## src/rtl/arm_shift_pipe.sv

```systemverilog
// -----------------------------------------------------------------------------
// arm_shift_pipe
//
// Pipelined ARM shifter-operand unit. It takes Rm, a shift type and an
// immediate- or register-specified amount, plus the current C flag. It
// produces the shifted operand and the shifter carry-out with full ARM
// semantics: LSL/LSR/ASR/ROR, RRX, and the #32, >32 and Rs[7:0]==0 cases.
//
// Every case is reduced at the input to one common form:
//   result = rotate_right(pre, rot)
// where "pre" is the operand with the bits that will end up as fill
// (zeros or sign) already overwritten. Those are the bits that a logical or
// arithmetic shift would discard. The carry-out is a single bit of the
// accepted operand, so it is resolved at the input as well. The
// log2(WIDTH) rotate mux levels are then split evenly across the
// PIPE_STAGES registered stages. All special-case decisions therefore
// travel with the op, and a stall cannot alter a result.
//
// Ports:
//   clk        rising-edge clock
//   rst_n      asynchronous active-low reset
//   flush      synchronous pipeline kill (clears every valid bit)
//   in_valid   / in_ready   input handshake
//   in_data    operand (Rm)
//   in_type    00 LSL, 01 LSR, 10 ASR, 11 ROR
//   in_imm     1 = immediate amount in_amt[4:0], 0 = register amount
//   in_amt     shift amount
//   in_cin     current C flag
//   out_valid  / out_ready  output handshake
//   out_data   shifted result
//   out_cout   shifter carry-out
//   perf_ops   (SHIFT_PERF_EN only) count of output transfers
//   perf_stall (SHIFT_PERF_EN only) count of cycles with out_valid && !out_ready
//
// Optional feature macro: SHIFT_PERF_EN adds the two 32-bit perf counters.
// -----------------------------------------------------------------------------
module arm_shift_pipe #(
    parameter int WIDTH       = 32,
    parameter int AMT_W       = 8,
    parameter int PIPE_STAGES = 2
) (
    input  logic             clk,
    input  logic             rst_n,
    input  logic             flush,
    input  logic             in_valid,
    output logic             in_ready,
    input  logic [WIDTH-1:0] in_data,
    input  logic [1:0]       in_type,
    input  logic             in_imm,
    input  logic [AMT_W-1:0] in_amt,
    input  logic             in_cin,
    output logic             out_valid,
    input  logic             out_ready,
    output logic [WIDTH-1:0] out_data,
    output logic             out_cout
`ifdef SHIFT_PERF_EN
    ,
    output logic [31:0]      perf_ops,
    output logic [31:0]      perf_stall
`endif
);

    localparam int LW = $clog2(WIDTH);
    // Amount width wide enough to also hold the 5-bit immediate field
    localparam int EW = (AMT_W > 5) ? AMT_W : 5;

    typedef enum logic [1:0] {
        SH_LSL = 2'b00,
        SH_LSR = 2'b01,
        SH_ASR = 2'b10,
        SH_ROR = 2'b11
    } shift_t;

    // Rotate right by 2**lvl (one mux level of the barrel rotator)
    function automatic logic [WIDTH-1:0] rotr_pow2(input logic [WIDTH-1:0] d, input int lvl);
        int n;
        n = 32'sd1 << lvl;
        return (d >> n) | (d << (WIDTH - n));
    endfunction

    // Pipeline stage that owns rotate level lvl; spreads levels evenly
    function automatic int level_stage(input int lvl);
        return (lvl * PIPE_STAGES) / LW;
    endfunction

    // ------------------------------------------------------------------
    // Input decode
    // ------------------------------------------------------------------
    logic [EW-1:0]    amt_ext_s;
    logic [EW-1:0]    amt_s;
    logic [LW-1:0]    amod_s;
    logic [LW-1:0]    amod_m1_s;
    logic [LW-1:0]    amod_neg_s;
    logic             zero_s;
    logic             lt_s;
    logic             eq_s;
    logic             sign_s;
    logic [WIDTH-1:0] pm_s;
    logic             fill_s;
    logic [LW-1:0]    dec_rot_s;
    logic             dec_cout_s;
    logic [WIDTH-1:0] pre_s;

    // Amount selection and range classification
    always_comb begin
        amt_ext_s  = EW'(in_amt);
        if (in_imm) begin
            amt_s = EW'(amt_ext_s[4:0]);
        end else begin
            amt_s = amt_ext_s;
        end
        amod_s     = amt_s[LW-1:0];
        amod_m1_s  = amod_s - {{(LW-1){1'b0}}, 1'b1};
        amod_neg_s = {LW{1'b0}} - amod_s;
        zero_s     = (amt_s == {EW{1'b0}});
        lt_s       = (amt_s <  EW'(WIDTH));
        eq_s       = (amt_s == EW'(WIDTH));
        sign_s     = in_data[WIDTH-1];
    end

    // Special-case resolution: pre-rotation fill mask, fill bit, rotate amount, carry
    always_comb begin
        pm_s       = {WIDTH{1'b0}};
        fill_s     = 1'b0;
        dec_rot_s  = {LW{1'b0}};
        dec_cout_s = in_cin;
        if (in_imm && zero_s) begin
            // Immediate #0 encodes LSL #0, LSR #32, ASR #32 and RRX
            case (shift_t'(in_type))
                SH_LSL: begin
                    dec_cout_s = in_cin;
                end
                SH_LSR: begin
                    pm_s       = {WIDTH{1'b1}};
                    dec_cout_s = sign_s;
                end
                SH_ASR: begin
                    pm_s       = {WIDTH{1'b1}};
                    fill_s     = sign_s;
                    dec_cout_s = sign_s;
                end
                SH_ROR: begin
                    // RRX: bit 0 becomes C, then rotate right by one
                    pm_s       = {{(WIDTH-1){1'b0}}, 1'b1};
                    fill_s     = in_cin;
                    dec_rot_s  = {{(LW-1){1'b0}}, 1'b1};
                    dec_cout_s = in_data[0];
                end
                default: begin
                    dec_cout_s = in_cin;
                end
            endcase
        end else if (zero_s) begin
            // Register amount of zero: pass through for every type
            dec_cout_s = in_cin;
        end else begin
            case (shift_t'(in_type))
                SH_LSL: begin
                    if (lt_s) begin
                        // The top a bits are shifted out; they wrap to the bottom as zeros
                        pm_s       = ~({WIDTH{1'b1}} >> amod_s);
                        dec_rot_s  = amod_neg_s;
                        dec_cout_s = in_data[amod_neg_s];
                    end else if (eq_s) begin
                        pm_s       = {WIDTH{1'b1}};
                        dec_cout_s = in_data[0];
                    end else begin
                        pm_s       = {WIDTH{1'b1}};
                        dec_cout_s = 1'b0;
                    end
                end
                SH_LSR: begin
                    if (lt_s) begin
                        pm_s       = ~({WIDTH{1'b1}} << amod_s);
                        dec_rot_s  = amod_s;
                        dec_cout_s = in_data[amod_m1_s];
                    end else if (eq_s) begin
                        pm_s       = {WIDTH{1'b1}};
                        dec_cout_s = sign_s;
                    end else begin
                        pm_s       = {WIDTH{1'b1}};
                        dec_cout_s = 1'b0;
                    end
                end
                SH_ASR: begin
                    if (lt_s) begin
                        pm_s       = ~({WIDTH{1'b1}} << amod_s);
                        fill_s     = sign_s;
                        dec_rot_s  = amod_s;
                        dec_cout_s = in_data[amod_m1_s];
                    end else begin
                        pm_s       = {WIDTH{1'b1}};
                        fill_s     = sign_s;
                        dec_cout_s = sign_s;
                    end
                end
                SH_ROR: begin
                    if (amod_s == {LW{1'b0}}) begin
                        // Multiple of WIDTH: data unchanged, carry is the MSB
                        dec_cout_s = sign_s;
                    end else begin
                        dec_rot_s  = amod_s;
                        dec_cout_s = in_data[amod_m1_s];
                    end
                end
                default: begin
                    dec_cout_s = in_cin;
                end
            endcase
        end
        pre_s = (in_data & ~pm_s) | (pm_s & {WIDTH{fill_s}});
    end

    // ------------------------------------------------------------------
    // Stage handshake
    // ------------------------------------------------------------------
    logic [PIPE_STAGES-1:0] valid_q;
    logic [PIPE_STAGES-1:0] valid_d;
    logic [PIPE_STAGES-1:0] load_s;
    logic [PIPE_STAGES-1:0] unload_s;
    logic [PIPE_STAGES-1:0] up_valid_s;
    logic [PIPE_STAGES-1:0] en_s;

    // Per-stage load/advance decisions, walked from the output back to the input
    always_comb begin
        load_s     = {PIPE_STAGES{1'b0}};
        unload_s   = {PIPE_STAGES{1'b0}};
        up_valid_s = {PIPE_STAGES{1'b0}};
        en_s       = {PIPE_STAGES{1'b0}};
        valid_d    = valid_q;
        unload_s[PIPE_STAGES-1] = valid_q[PIPE_STAGES-1] & out_ready;
        for (int s = PIPE_STAGES - 1; s > 0; s--) begin
            load_s[s]     = ~valid_q[s] | unload_s[s];
            unload_s[s-1] = valid_q[s-1] & load_s[s];
        end
        load_s[0]     = ~valid_q[0] | unload_s[0];
        in_ready      = load_s[0] & ~flush;
        up_valid_s[0] = in_valid & in_ready;
        for (int s = 1; s < PIPE_STAGES; s++) begin
            up_valid_s[s] = valid_q[s-1];
        end
        for (int s = 0; s < PIPE_STAGES; s++) begin
            en_s[s] = load_s[s] & up_valid_s[s] & ~flush;
            if (flush) begin
                valid_d[s] = 1'b0;
            end else if (load_s[s]) begin
                valid_d[s] = up_valid_s[s];
            end else begin
                valid_d[s] = valid_q[s];
            end
        end
    end

    // ------------------------------------------------------------------
    // Datapath stages
    // ------------------------------------------------------------------
    logic [WIDTH-1:0] data_q     [PIPE_STAGES];
    logic [WIDTH-1:0] data_d     [PIPE_STAGES];
    logic [LW-1:0]    rot_q      [PIPE_STAGES];
    logic             cout_q     [PIPE_STAGES];
    logic [WIDTH-1:0] src_data_s [PIPE_STAGES];
    logic [LW-1:0]    src_rot_s  [PIPE_STAGES];
    logic             src_cout_s [PIPE_STAGES];

    // Stage inputs: decode feeds stage 0, each later stage takes its predecessor
    always_comb begin
        src_data_s[0] = pre_s;
        src_rot_s[0]  = dec_rot_s;
        src_cout_s[0] = dec_cout_s;
        for (int s = 1; s < PIPE_STAGES; s++) begin
            src_data_s[s] = data_q[s-1];
            src_rot_s[s]  = rot_q[s-1];
            src_cout_s[s] = cout_q[s-1];
        end
    end

    // Rotate levels owned by each stage
    always_comb begin
        for (int s = 0; s < PIPE_STAGES; s++) begin
            data_d[s] = src_data_s[s];
            for (int j = 0; j < LW; j++) begin
                if ((level_stage(j) == s) && src_rot_s[s][j]) begin
                    data_d[s] = rotr_pow2(data_d[s], j);
                end else begin
                    data_d[s] = data_d[s];
                end
            end
        end
    end

    // Stage registers; a stage only captures when a valid op moves into it
    always_ff @(posedge clk or negedge rst_n) begin
        if (!rst_n) begin
            valid_q <= {PIPE_STAGES{1'b0}};
            for (int s = 0; s < PIPE_STAGES; s++) begin
                data_q[s] <= {WIDTH{1'b0}};
                rot_q[s]  <= {LW{1'b0}};
                cout_q[s] <= 1'b0;
            end
        end else begin
            valid_q <= valid_d;
            for (int s = 0; s < PIPE_STAGES; s++) begin
                if (en_s[s]) begin
                    data_q[s] <= data_d[s];
                    rot_q[s]  <= src_rot_s[s];
                    cout_q[s] <= src_cout_s[s];
                end
            end
        end
    end

    assign out_valid = valid_q[PIPE_STAGES-1];
    assign out_data  = data_q[PIPE_STAGES-1];
    assign out_cout  = cout_q[PIPE_STAGES-1];

`ifdef SHIFT_PERF_EN
    logic [31:0] perf_ops_q;
    logic [31:0] perf_stall_q;

    // Transfer and stall counters; untouched by flush, wrap naturally
    always_ff @(posedge clk or negedge rst_n) begin
        if (!rst_n) begin
            perf_ops_q   <= 32'd0;
            perf_stall_q <= 32'd0;
        end else begin
            if (out_valid && out_ready) begin
                perf_ops_q <= perf_ops_q + 32'd1;
            end
            if (out_valid && !out_ready) begin
                perf_stall_q <= perf_stall_q + 32'd1;
            end
        end
    end

    assign perf_ops   = perf_ops_q;
    assign perf_stall = perf_stall_q;
`else
    // Performance counters are not built in this configuration.
`endif

endmodule

```

## config.mk

```make
export PLATFORM = asap7
export DESIGN_NAME = arm_shift_pipe
export DESIGN_NICKNAME = d
export VERILOG_FILES = /design/src/rtl/arm_shift_pipe.sv
export SDC_FILE = /design/constraint.sdc
export NUM_CORES = 1
export LEC_CHECK = 0
export ABC_AREA = 1
export BUFFER_PORTS_ARGS = -buffer_cell BUFx2_ASAP7_75t_R
export CORE_ASPECT_RATIO = 1.4
export CORE_MARGIN = 1.2
export CORE_UTILIZATION = 65
export CORNER = BC
export CTS_BUF_LIST = BUFx8_ASAP7_75t_R
export DETAILED_ROUTE_END_ITERATION = 8
export GPL_TIMING_DRIVEN = 0
export PLACE_DENSITY_LB_ADDON = 0.08
export SLEW_MARGIN = 10
export SYNTH_ARGS = -nofsm -noshare
export SYNTH_HDL_FRONTEND = slang
export SYNTH_SLANG_ARGS = --single-unit
```

## constraint.sdc

```tcl
# times in ps, capacitances in fF
create_clock -name clk -period 870 [get_ports clk]
set_input_delay 174 -clock clk [delete_from_list [all_inputs] [get_ports clk]]
set_output_delay 174 -clock clk [all_outputs]
set_load 1 [all_outputs]
```

==> out/results.ini, run 1 <==
[place]
io_buffer_count=77
gp_routability_congestion=0.629
hpwl_microns=3180

[clocking]
holdBufCountCts=0
clock-sinks=70
cts_setup_buffers=0
cts_buffer_depth=2
cts_tree=built
cts_resized=0
cts_max_level=3
numCtsBuffers=9
clk_pin_slew_ps=12
clock_latency_ps=41
cts_root_buf=BUFx8

[setup_path]
cp_top_family=buffers and inverters
cp_common_cell=BUFx2
max_stage_delay_ps=29
crit_required_ps=696
cpMaxStageDelayCell=BUFx2
crit_fanout=10
path_buf_inv=4
worstPathArrival_ps=288
crit_path_end_kind=output pin
path_cells=BUFx2 -> NOR2x1 -> AO21x1 -> INVx1 -> BUFx2 -> BUFx2
cp-start-kind=primary input
critPathKind=primary input to output pin
r2r_slack_ps=631

[yosys]
netlist_instances=1212
ys_dominant_reg_cell=DFFASRHQNx1
synth_seq_cells=70
yosysUniqueCellTypes=34
synth-seq-area-share_pct=19.3
syn_area_sq_um=138
synth_warnings=1
synthArstFlopShare_pct=100
syn-mean-instance-area_sq_um=0.114

[global_routing]
grt_pass1_wl_microns=5460
grt_max_degree=71
grt.total_usage_pct=15.3
grt_pass1_vias=10197
grt_overflow=0

[sta]
fmax_mhz=2170
setup-violations-final=0
worst_pin_slew_ps=232
setup_tns_ps=0
slew_headroom_pct=27.5
fin_crit_sh_pct=53.0
finalClockSkew_ps=2.57
drv_slew=0
min_period_ps=461
rsz0062_at_grt=false
finalHoldViolCount=0

[drt]
vias=11199
antenna_left=0
route.detailed.drc=0
drtPass1Iterations=4
drt_wl_total_microns=3580
via_per_inst=7.47
wl_m4_microns=243
m2_length_microns=965
wl_m3_microns=2100
drt_iter0_drc=162
wl_per_cell_microns=2.39

[status]
outcome=finished, final reports clean

[cells_and_area]
n_antenna_cell=0
syn2layout_area_growth_pct=10.5
final_cell_mix=OAI21x1 (187), BUFx2 (170), NAND2x1 (149)
final_layout_size_suffix_gt1_share_pct=22.7
nets=1418
final_common_cell=OAI21x1
final_core_util_pct=73.3

[die]
num_rows=63
core-area_sq_um=208
io_pins=84
die-area_sq_um=288
die_y_microns=19.6
dieWidth_microns=14.7
floorplan.initialDensity_pct=66.3

[power_and_ir_drop]
max-vdd-ir-drop_mv=1.67
cellLeakagePower_nw=79.2
powerDensity_nw_per_um2=4190

[flow_run]
max_cap_violations=0

[hold_path]
worstHoldPathType=register to register

[per-stage QoR]
step                total power [mW]  worst slack, ps  std cells  hold slack, ps  instance area (sq um)
finish                         0.637              409       1500            47.2                    152
CTS                            0.635              408       1500            47.3                    152
global placement               0.532              409       1484            46.4                    150
floorplan                      0.467              454       1281            45.3                    141
detailed placement             0.536              409       1484            47.0                    150
global route                   0.657              404       1500            48.0                    152
[cell usage after synthesis, types with 7 or more instances]
library cell	count	area share [%]
BUFx3	17	1.1
BUFx2	93	4.9
AND2x2	16	1.0
NAND2x1	149	9.5
AOI21x1	128	11
OAI21x1	187	16
OA21x2	67	5.0
AO21x1	147	9.3
INVx1	98	3.1
NOR2x1	115	7.3
DFFASRHQNx1	70	19
AOI22x1	10	1.1
NOR3x1	29	3.4
NAND3x1	30	3.5
OR3x1	7	0.44
[path summary, 6_finish.rpt]
| kind | startpoint | endpoint | depth (start not counted) |
|---|---|---|---|
| max in group asynchronous | rst_n | rot_q[8]$_DFFE_PN0P_ | 1 |
| setup / recovery | out_ready | in_ready | 6 |
| hold / removal | data_q[34]$_DFFE_PN0P_ | data_q[34]$_DFFE_PN0P_ | 2 |
| hold reg to reg | data_q[34]$_DFFE_PN0P_ | data_q[34]$_DFFE_PN0P_ | 2 |
| setup reg to reg | valid_q[1]$_DFFE_PN0P_ | data_q[57]$_DFFE_PN0P_ | 8 |
| min in group asynchronous | rst_n | out_data[13]$_DFFE_PN0P_ | 1 |
[metal layers]
metal  vias to the layer above  global-route usage, %  share of wire [%]
M7                           -                  0.330               0.22
M6                           2                      0                  0
M5                           4                   7.33                7.4
M4                         143                   2.03                6.8
M3                         666                   38.0                 59
M2                        6065                   25.5                 27
M1                        4319                      -                  -
[kinds of logic after synthesis]
family	share of synthesized area, %
and+or+nand+nor	26.7
AOI/OAI and AO/OA	43.4
DFF	19.3
buffers and inverters	10.4
other	0.0318
xor gates and xnor gates	0.233
[sequential cells by signal, summed over array words and instances, names as in the netlist]
register  cells
data_q       32
rot_q         2
cout_q        1
out_cout      1
valid_q       2
out_data     32
[power breakdown]
| part | leakage, nW | internal (mW) | total [mW] | switching, mW |
|---|---|---|---|---|
| Clock | 1.81 | 0.0516 | 0.101 | 0.0498 |
| Sequential | 8.23 | 0.153 | 0.172 | 0.0190 |
| Combinational | 69.1 | 0.152 | 0.363 | 0.211 |
[worst reg2reg max path: stages, from the launching register on]
cell         delay [ps]
DFFASRHQNx1          48
NOR2x1               16
AO21x1               19
INVx1                21
AND2x2               22
BUFx2                29
BUFx2                38
OAI21x1              22
OAI21x1              11
[final cells by class]
type	count	area, sq um
Fill cell	1252	55.5
Tie cell	70	3.06
Timing Repair Buffer	77	5.61
Multi-Input combinational cell	918	96.8
Clock inverter	7	0.598
Buffer	120	9.68
Inverter	103	4.58
Tap cell	126	3.67
Clock buffer	9	1.57
Sequential cell	70	26.5
(Power assumes the default switching activity.)
==> inputs of run 2 (changes only) <==
CORE_UTILIZATION = 63   (was 65)
clock period = 470 ps   (was 870 ps; I/O delays follow)
==> run 2 against run 1 <==
Against the previous run:
- die area rose by 2.7%
- first-iteration DRC count up 6.8%
- sequential power increased by 85%
- worst hold slack worse by 0.33 ps
- global-route usage fell by 0.38 points
- clock-buffer cell count up 3
==> out/results.ini, run 2 (same netlist as run 1, synthesis figures left out) <==
[clocking]
cts_resized=0  ; unchanged
clock-sinks=70  ; unchanged
holdBufCountCts=0  ; unchanged
cts_buffer_depth=2  ; unchanged
cts_setup_buffers=0  ; unchanged
numCtsBuffers=9  ; unchanged
clock_latency_ps=40  ; about the same
clk_pin_slew_ps=11  ; about the same
cts_root_buf=BUFx8
cts_max_level=3  ; unchanged
cts_tree=built

[global_routing]
use_m4_pct=1.73  ; -0.29 points
grt.total_usage_pct=14.9  ; -0.38 points
grtUsagem2_pct=24.4  ; -1.2 points
grt_pass1_wl_microns=5510  ; +0.90%
grt_most_used_layer=M3
grt_overflow=0  ; unchanged
grt_max_degree=71  ; unchanged
grt_pass1_vias=10458  ; +2.6%
grtUsagem3_pct=38.2  ; +0.27 points

[die]
io_pins=84  ; unchanged
die-area_sq_um=296  ; +2.7%
die_y_microns=19.9  ; +1.4%
num_rows=64  ; +1.6%
core-area_sq_um=215  ; +3.4%
dieWidth_microns=14.9  ; +1.3%
floorplan.initialDensity_pct=64.1  ; -2.2 points

[cells_and_area]
design_area_sq_um=152  ; about the same
syn2layout_area_growth_pct=10.6  ; about the same
final_core_util_pct=70.9  ; -2.4 points
nets=1418  ; unchanged
final_common_cell=OAI21x1
fin_cells=1500  ; unchanged
final_layout_size_suffix_gt1_share_pct=22.5  ; -0.19 points
n_antenna_cell=0  ; unchanged
fillers=1313  ; +4.9%
final_cell_mix=OAI21x1 (187), BUFx2 (170), NAND2x1 (149)

[setup_path]
cp_common_cell=BUFx2
crit_required_ps=495  ; -201 ps
crit_path_end_kind=register
worstPathArrival_ps=361  ; +73 ps
cp_top_family=buffers and inverters
crit_fanout=10  ; unchanged
critPathKind=primary input to register
worst-path-stages=11  ; +5
cp-start-kind=primary input
cpMaxStageDelayCell=INVx1
max_stage_delay_ps=41  ; +11 ps
path_cells=BUFx2 -> XNOR2x2 -> INVx1 -> AO22x1 -> AO22x1 -> BUFx2 -> BUFx2 -> OAI21x1 -> NAND2x1 -> NOR2x1 -> OAI21x1
worst-r2r-cell-count=8  ; unchanged
path_buf_inv=4  ; unchanged

[sta]
setup-violations-final=0  ; unchanged
worst_pin_slew_ps=227  ; -4.88 ps
fin_crit_sh_pct=71.4
worst_slack_ps=134  ; -274 ps
drv_slew=0  ; unchanged
setup_tns_ps=0  ; unchanged
finalHoldViolCount=0  ; unchanged
min_period_ps=336
fmax_mhz=2980
timing.hold.ws_ps=46.8  ; -0.331 ps
finalClockSkew_ps=2.08  ; -0.496 ps
rsz0062_at_grt=false
slew_headroom_pct=29.0  ; +1.5 points

[status]
outcome=finished, final reports clean

[drt]
antenna_left=0  ; unchanged
drt_wl_total_microns=3630  ; +1.4%
drtPass1Iterations=4  ; unchanged
wl_per_cell_microns=2.42  ; +1.4%
drt_iter0_drc=173  ; +6.8%
via_per_inst=7.58  ; +1.6%
route.detailed.drc=0  ; unchanged
vias=11377  ; +1.6%

[power_and_ir_drop]
powerDensity_nw_per_um2=7770  ; +86%
cellLeakagePower_nw=79.3  ; about the same
max-vdd-ir-drop_mv=2.37  ; +42%
finalPower_mw=1.18  ; +86%

[place]
dpl-instance-area_sq_um=150  ; about the same
place_ws_ps=101  ; -308 ps
dp.cells=1486  ; +0.13%
hpwl_microns=3190  ; +0.35%
gp_routability_congestion=0.627  ; -0.32%
io_buffer_count=77  ; unchanged

[hold_path]
holdPathStages=2  ; unchanged
worstHoldPathType=register to register

[flow_run]
max_cap_violations=0  ; unchanged

-- run 2: cell types whose count changed in the layout (fill, tap and decap cells not counted) --
cell	change
INVx1	+1
INVx4	-2
INVx2	+1
INVx3	-3
INVx5	-2
BUFx8	+3
-- run 2: worst paths after layout --
path	from	end	slack, ps
min in group asynchronous	rst_n	out_data[10]$_DFFE_PN0P_	95
max in group asynchronous	rst_n	data_q[42]$_DFFE_PN0P_	328
max reg2reg	valid_q[1]$_DFFE_PN0P_	data_q[57]$_DFFE_PN0P_	230
min	data_q[41]$_DFFE_PN0P_	data_q[41]$_DFFE_PN0P_	47
min reg2reg	data_q[41]$_DFFE_PN0P_	data_q[41]$_DFFE_PN0P_	47
max	in_type[1]	data_q[47]$_DFFE_PN0P_	134
-- run 2: metal layers --
metal | share of wire (%) | wire length [microns]
M7 | 0 | 0
M6 | 0 | 0
M5 | 6.8 | 248
M4 | 7.0 | 254
M3 | 59 | 2150
M2 | 27 | 979
-- run 2: worst reg2reg max path: stages (launching register included) --
cell         delay, ps
DFFASRHQNx1         47
NOR2x1              17
AO21x1              19
INVx1               22
AND2x2              22
BUFx2               29
BUFx2               37
OAI21x1             23
OAI21x1             11
-- run 2: cell type report --
cell class | count | area [sq um] | share of cell area, %
Tie cell | 70 | 3.06 | 2.01
Sequential cell | 70 | 26.5 | 17.4
Inverter | 103 | 4.58 | 3.01
Clock inverter | 2 | 0.102 | 0.0671
Tap cell | 128 | 3.73 | 2.45
Timing Repair Buffer | 77 | 5.61 | 3.69
Clock buffer | 12 | 2.10 | 1.38
Buffer | 120 | 9.68 | 6.36
Multi-Input combinational cell | 918 | 96.8 | 63.6
-- run 2: power breakdown --
part	switching [mW]	internal, mW
Combinational	0.392	0.281
Sequential	0.0348	0.284
Clock	0.0751	0.116
==> inputs of run 3 (changes only) <==
CORE_UTILIZATION = 57   (was 63)
clock period = 270 ps   (was 470 ps; I/O delays follow)
==> run 3 against run 2 <==
Against the previous run:
- flip-flop and latch count did not move
- setup slack got worse by 130 ps
- clock-buffer cell count rose by 2
- wire length is 5.6% higher
- die area rose by 9.0%
- critical path depth increased by 1
- register-to-register slack lost 200 ps
- largest power group unchanged
- final area grew 2.3%
- clock skew is 0.60 ps higher
==> out/results.ini, run 3 (same netlist as run 1, synthesis figures left out) <==
[drt]
drt_wl_total_microns=3830  ; +5.6%
wl_per_cell_microns=2.52  ; +4.0%
vias=11390  ; +0.11%
via_per_inst=7.48  ; -1.4%
route.detailed.drc=0  ; unchanged
drt_iter0_drc=206  ; +19%
drtPass1Iterations=4  ; unchanged
antenna_left=0  ; unchanged

[sta]
drv_slew=0  ; unchanged
min_period_ps=269
fin_crit_sh_pct=99.7
timing.hold.ws_ps=32.2  ; -14.7 ps
setup-violations-final=0  ; unchanged
setup_tns_ps=0  ; unchanged
finalHoldViolCount=0  ; unchanged
finalClockSkew_ps=2.67  ; +0.596 ps
fmax_mhz=3720
worst_slack_ps=0.929  ; -133 ps
rsz0062_at_grt=false
slew_headroom_pct=20.2  ; -8.8 points
worst_pin_slew_ps=255  ; +28.1 ps

[clocking]
numCtsBuffers=9  ; unchanged
clock_latency_ps=41  ; about the same
holdBufCountCts=0  ; unchanged
clk_pin_slew_ps=11  ; about the same
clock-sinks=70  ; unchanged
cts_max_level=3  ; unchanged
cts_root_buf=BUFx8
cts_tree=built
cts_buffer_depth=2  ; unchanged

[global_routing]
grt.total_usage_pct=14.4  ; -0.52 points
grt_max_degree=71  ; unchanged
grtUsagem2_pct=23.8  ; -0.54 points
grt_pass1_vias=10582  ; +1.2%
grt_most_used_layer=M3
use_m4_pct=2.05  ; +0.32 points
grt_pass1_wl_microns=5750  ; +4.5%
grtUsagem3_pct=35.4  ; -2.8 points
grt_overflow=0  ; unchanged

[setup_path]
regToRegEndpoint=data_q[60]$_DFFE_PN0P_
crit_required_ps=296  ; -199 ps
worst-r2r-cell-count=8  ; unchanged
critPathKind=primary input to register
path_cells=BUFx6f -> INVx3 -> NAND2x1 -> NAND3x1 -> BUFx3 -> OAI21x1 -> NAND3x1 -> NAND2x1 -> AND3x1 -> OAI21x1 -> AOI21x1 -> OAI21x1
cp_common_cell=OAI21x1
endpoint=data_q[63]$_DFFE_PN0P_
r2r-start=valid_q[1]$_DFFE_PN0P_
crit_path_start=in_imm
cp-start-kind=primary input
worstPathArrival_ps=295  ; -66 ps
max_stage_delay_ps=36  ; -5 ps
r2r_slack_ps=31  ; -199 ps
cpMaxStageDelayCell=NAND3x1
crit_path_end_kind=register
crit_fanout=10  ; unchanged

[place]
hpwl_microns=3330  ; +4.6%
io_buffer_count=77  ; unchanged
dp.cells=1492  ; +0.40%
gp_routability_congestion=0.637  ; +1.6%
dpl-instance-area_sq_um=151  ; +0.77%
place_ws_ps=-63.1  ; -164 ps

[cells_and_area]
final_cell_mix=OAI21x1 (187), BUFx2 (163), AO21x1 (147), NAND2x1 (147), AOI21x1 (128)
final_layout_size_suffix_gt1_share_pct=24.4  ; +1.9 points
final_core_util_pct=65.8  ; -5.1 points
nets=1433  ; +1.1%
fin_cells=1523  ; +1.5%
final_common_cell=OAI21x1
n_antenna_cell=0  ; unchanged
syn2layout_area_growth_pct=13.1
design_area_sq_um=156  ; +2.3%

[die]
num_rows=67  ; +4.7%
die-area_sq_um=323  ; +9.0%
floorplan.initialDensity_pct=58.2  ; -5.9 points
io_pins=84  ; unchanged
dieWidth_microns=15.5  ; +4.3%
die_y_microns=20.8  ; +4.5%
core-area_sq_um=236  ; +10%

[power_and_ir_drop]
powerDensity_nw_per_um2=13700  ; +76%
cellLeakagePower_nw=83.0  ; +4.7%
max-vdd-ir-drop_mv=4.66  ; +97%
finalPower_mw=2.13  ; +80%

[flow_run]
max_cap_violations=0  ; unchanged

[hold_path]
worstHoldPathType=primary input to register

[status]
outcome=finished, final reports clean

## run 3: cell types whose count changed in the layout (fill, tap and decap cells not counted), moves of 3 or more
cell / delta
BUFx2: -7
BUFx3: +12
INVx3: +5
BUFx12f: +3
NOR2x1: -5
BUFx6f: +6
INVx1: -5
NOR2x2: +5
## run 3: what timing repair did
item	in CTS	in global routing
gates resized for setup	7	13
pin swaps	1	6
endpoints found under the setup margin	32	32
cloned	0	0
setup buffers	5	10
## run 3: worst min path at each step
stage / start / to / slack (ps) / depth (start not counted)
floorplan: rst_n / cout_q[1]$_DFFE_PN0P_ / 37 / 0
global placement: data_q[41]$_DFFE_PN0P_ / data_q[41]$_DFFE_PN0P_ / 47 / 2
detailed placement: data_q[41]$_DFFE_PN0P_ / data_q[41]$_DFFE_PN0P_ / 47 / 2
CTS: flush / valid_q[1]$_DFFE_PN0P_ / 30 / 3
global route: flush / valid_q[1]$_DFFE_PN0P_ / 31 / 3
finish: flush / valid_q[1]$_DFFE_PN0P_ / 32 / 3
## run 3: worst max-delay path, delay by kind of cell
kind | cells | cell delay [ps]
buf+inv | 3 | 61
compound gates | 4 | 60
simple gates | 5 | 106
## run 3: final cells by class
| type | instances | area [sq um] |
|---|---|---|
| plain buffers | 120 | 10.6 |
| clock inverters | 2 | 0.146 |
| multi-input cells | 918 | 97.2 |
| fillers | 1411 | 80.8 |
| repair buffers | 92 | 7.04 |
| well taps | 134 | 3.91 |
| tie cells | 70 | 3.06 |
| inverters | 103 | 4.72 |
| clock buffers | 14 | 2.45 |
| flip-flops and latches | 70 | 26.5 |
## run 3: routing by layer
layer / share of wire, % / vias up / routed length, microns
M7: 0.91 / - / 35
M4: 6.4 / 144 / 244
M3: 58 / 635 / 2230
M2: 28 / 6250 / 1060
M1: - / 4349 / -
M5: 6.9 / 6 / 264
M6: 0 / 6 / 0
## run 3: report_power, final
group / switching, mW / leakage, nW / internal [mW]
Clock: 0.142 / 2.23 / 0.236
Combinational: 0.696 / 72.5 / 0.500
Sequential: 0.0576 / 8.23 / 0.493
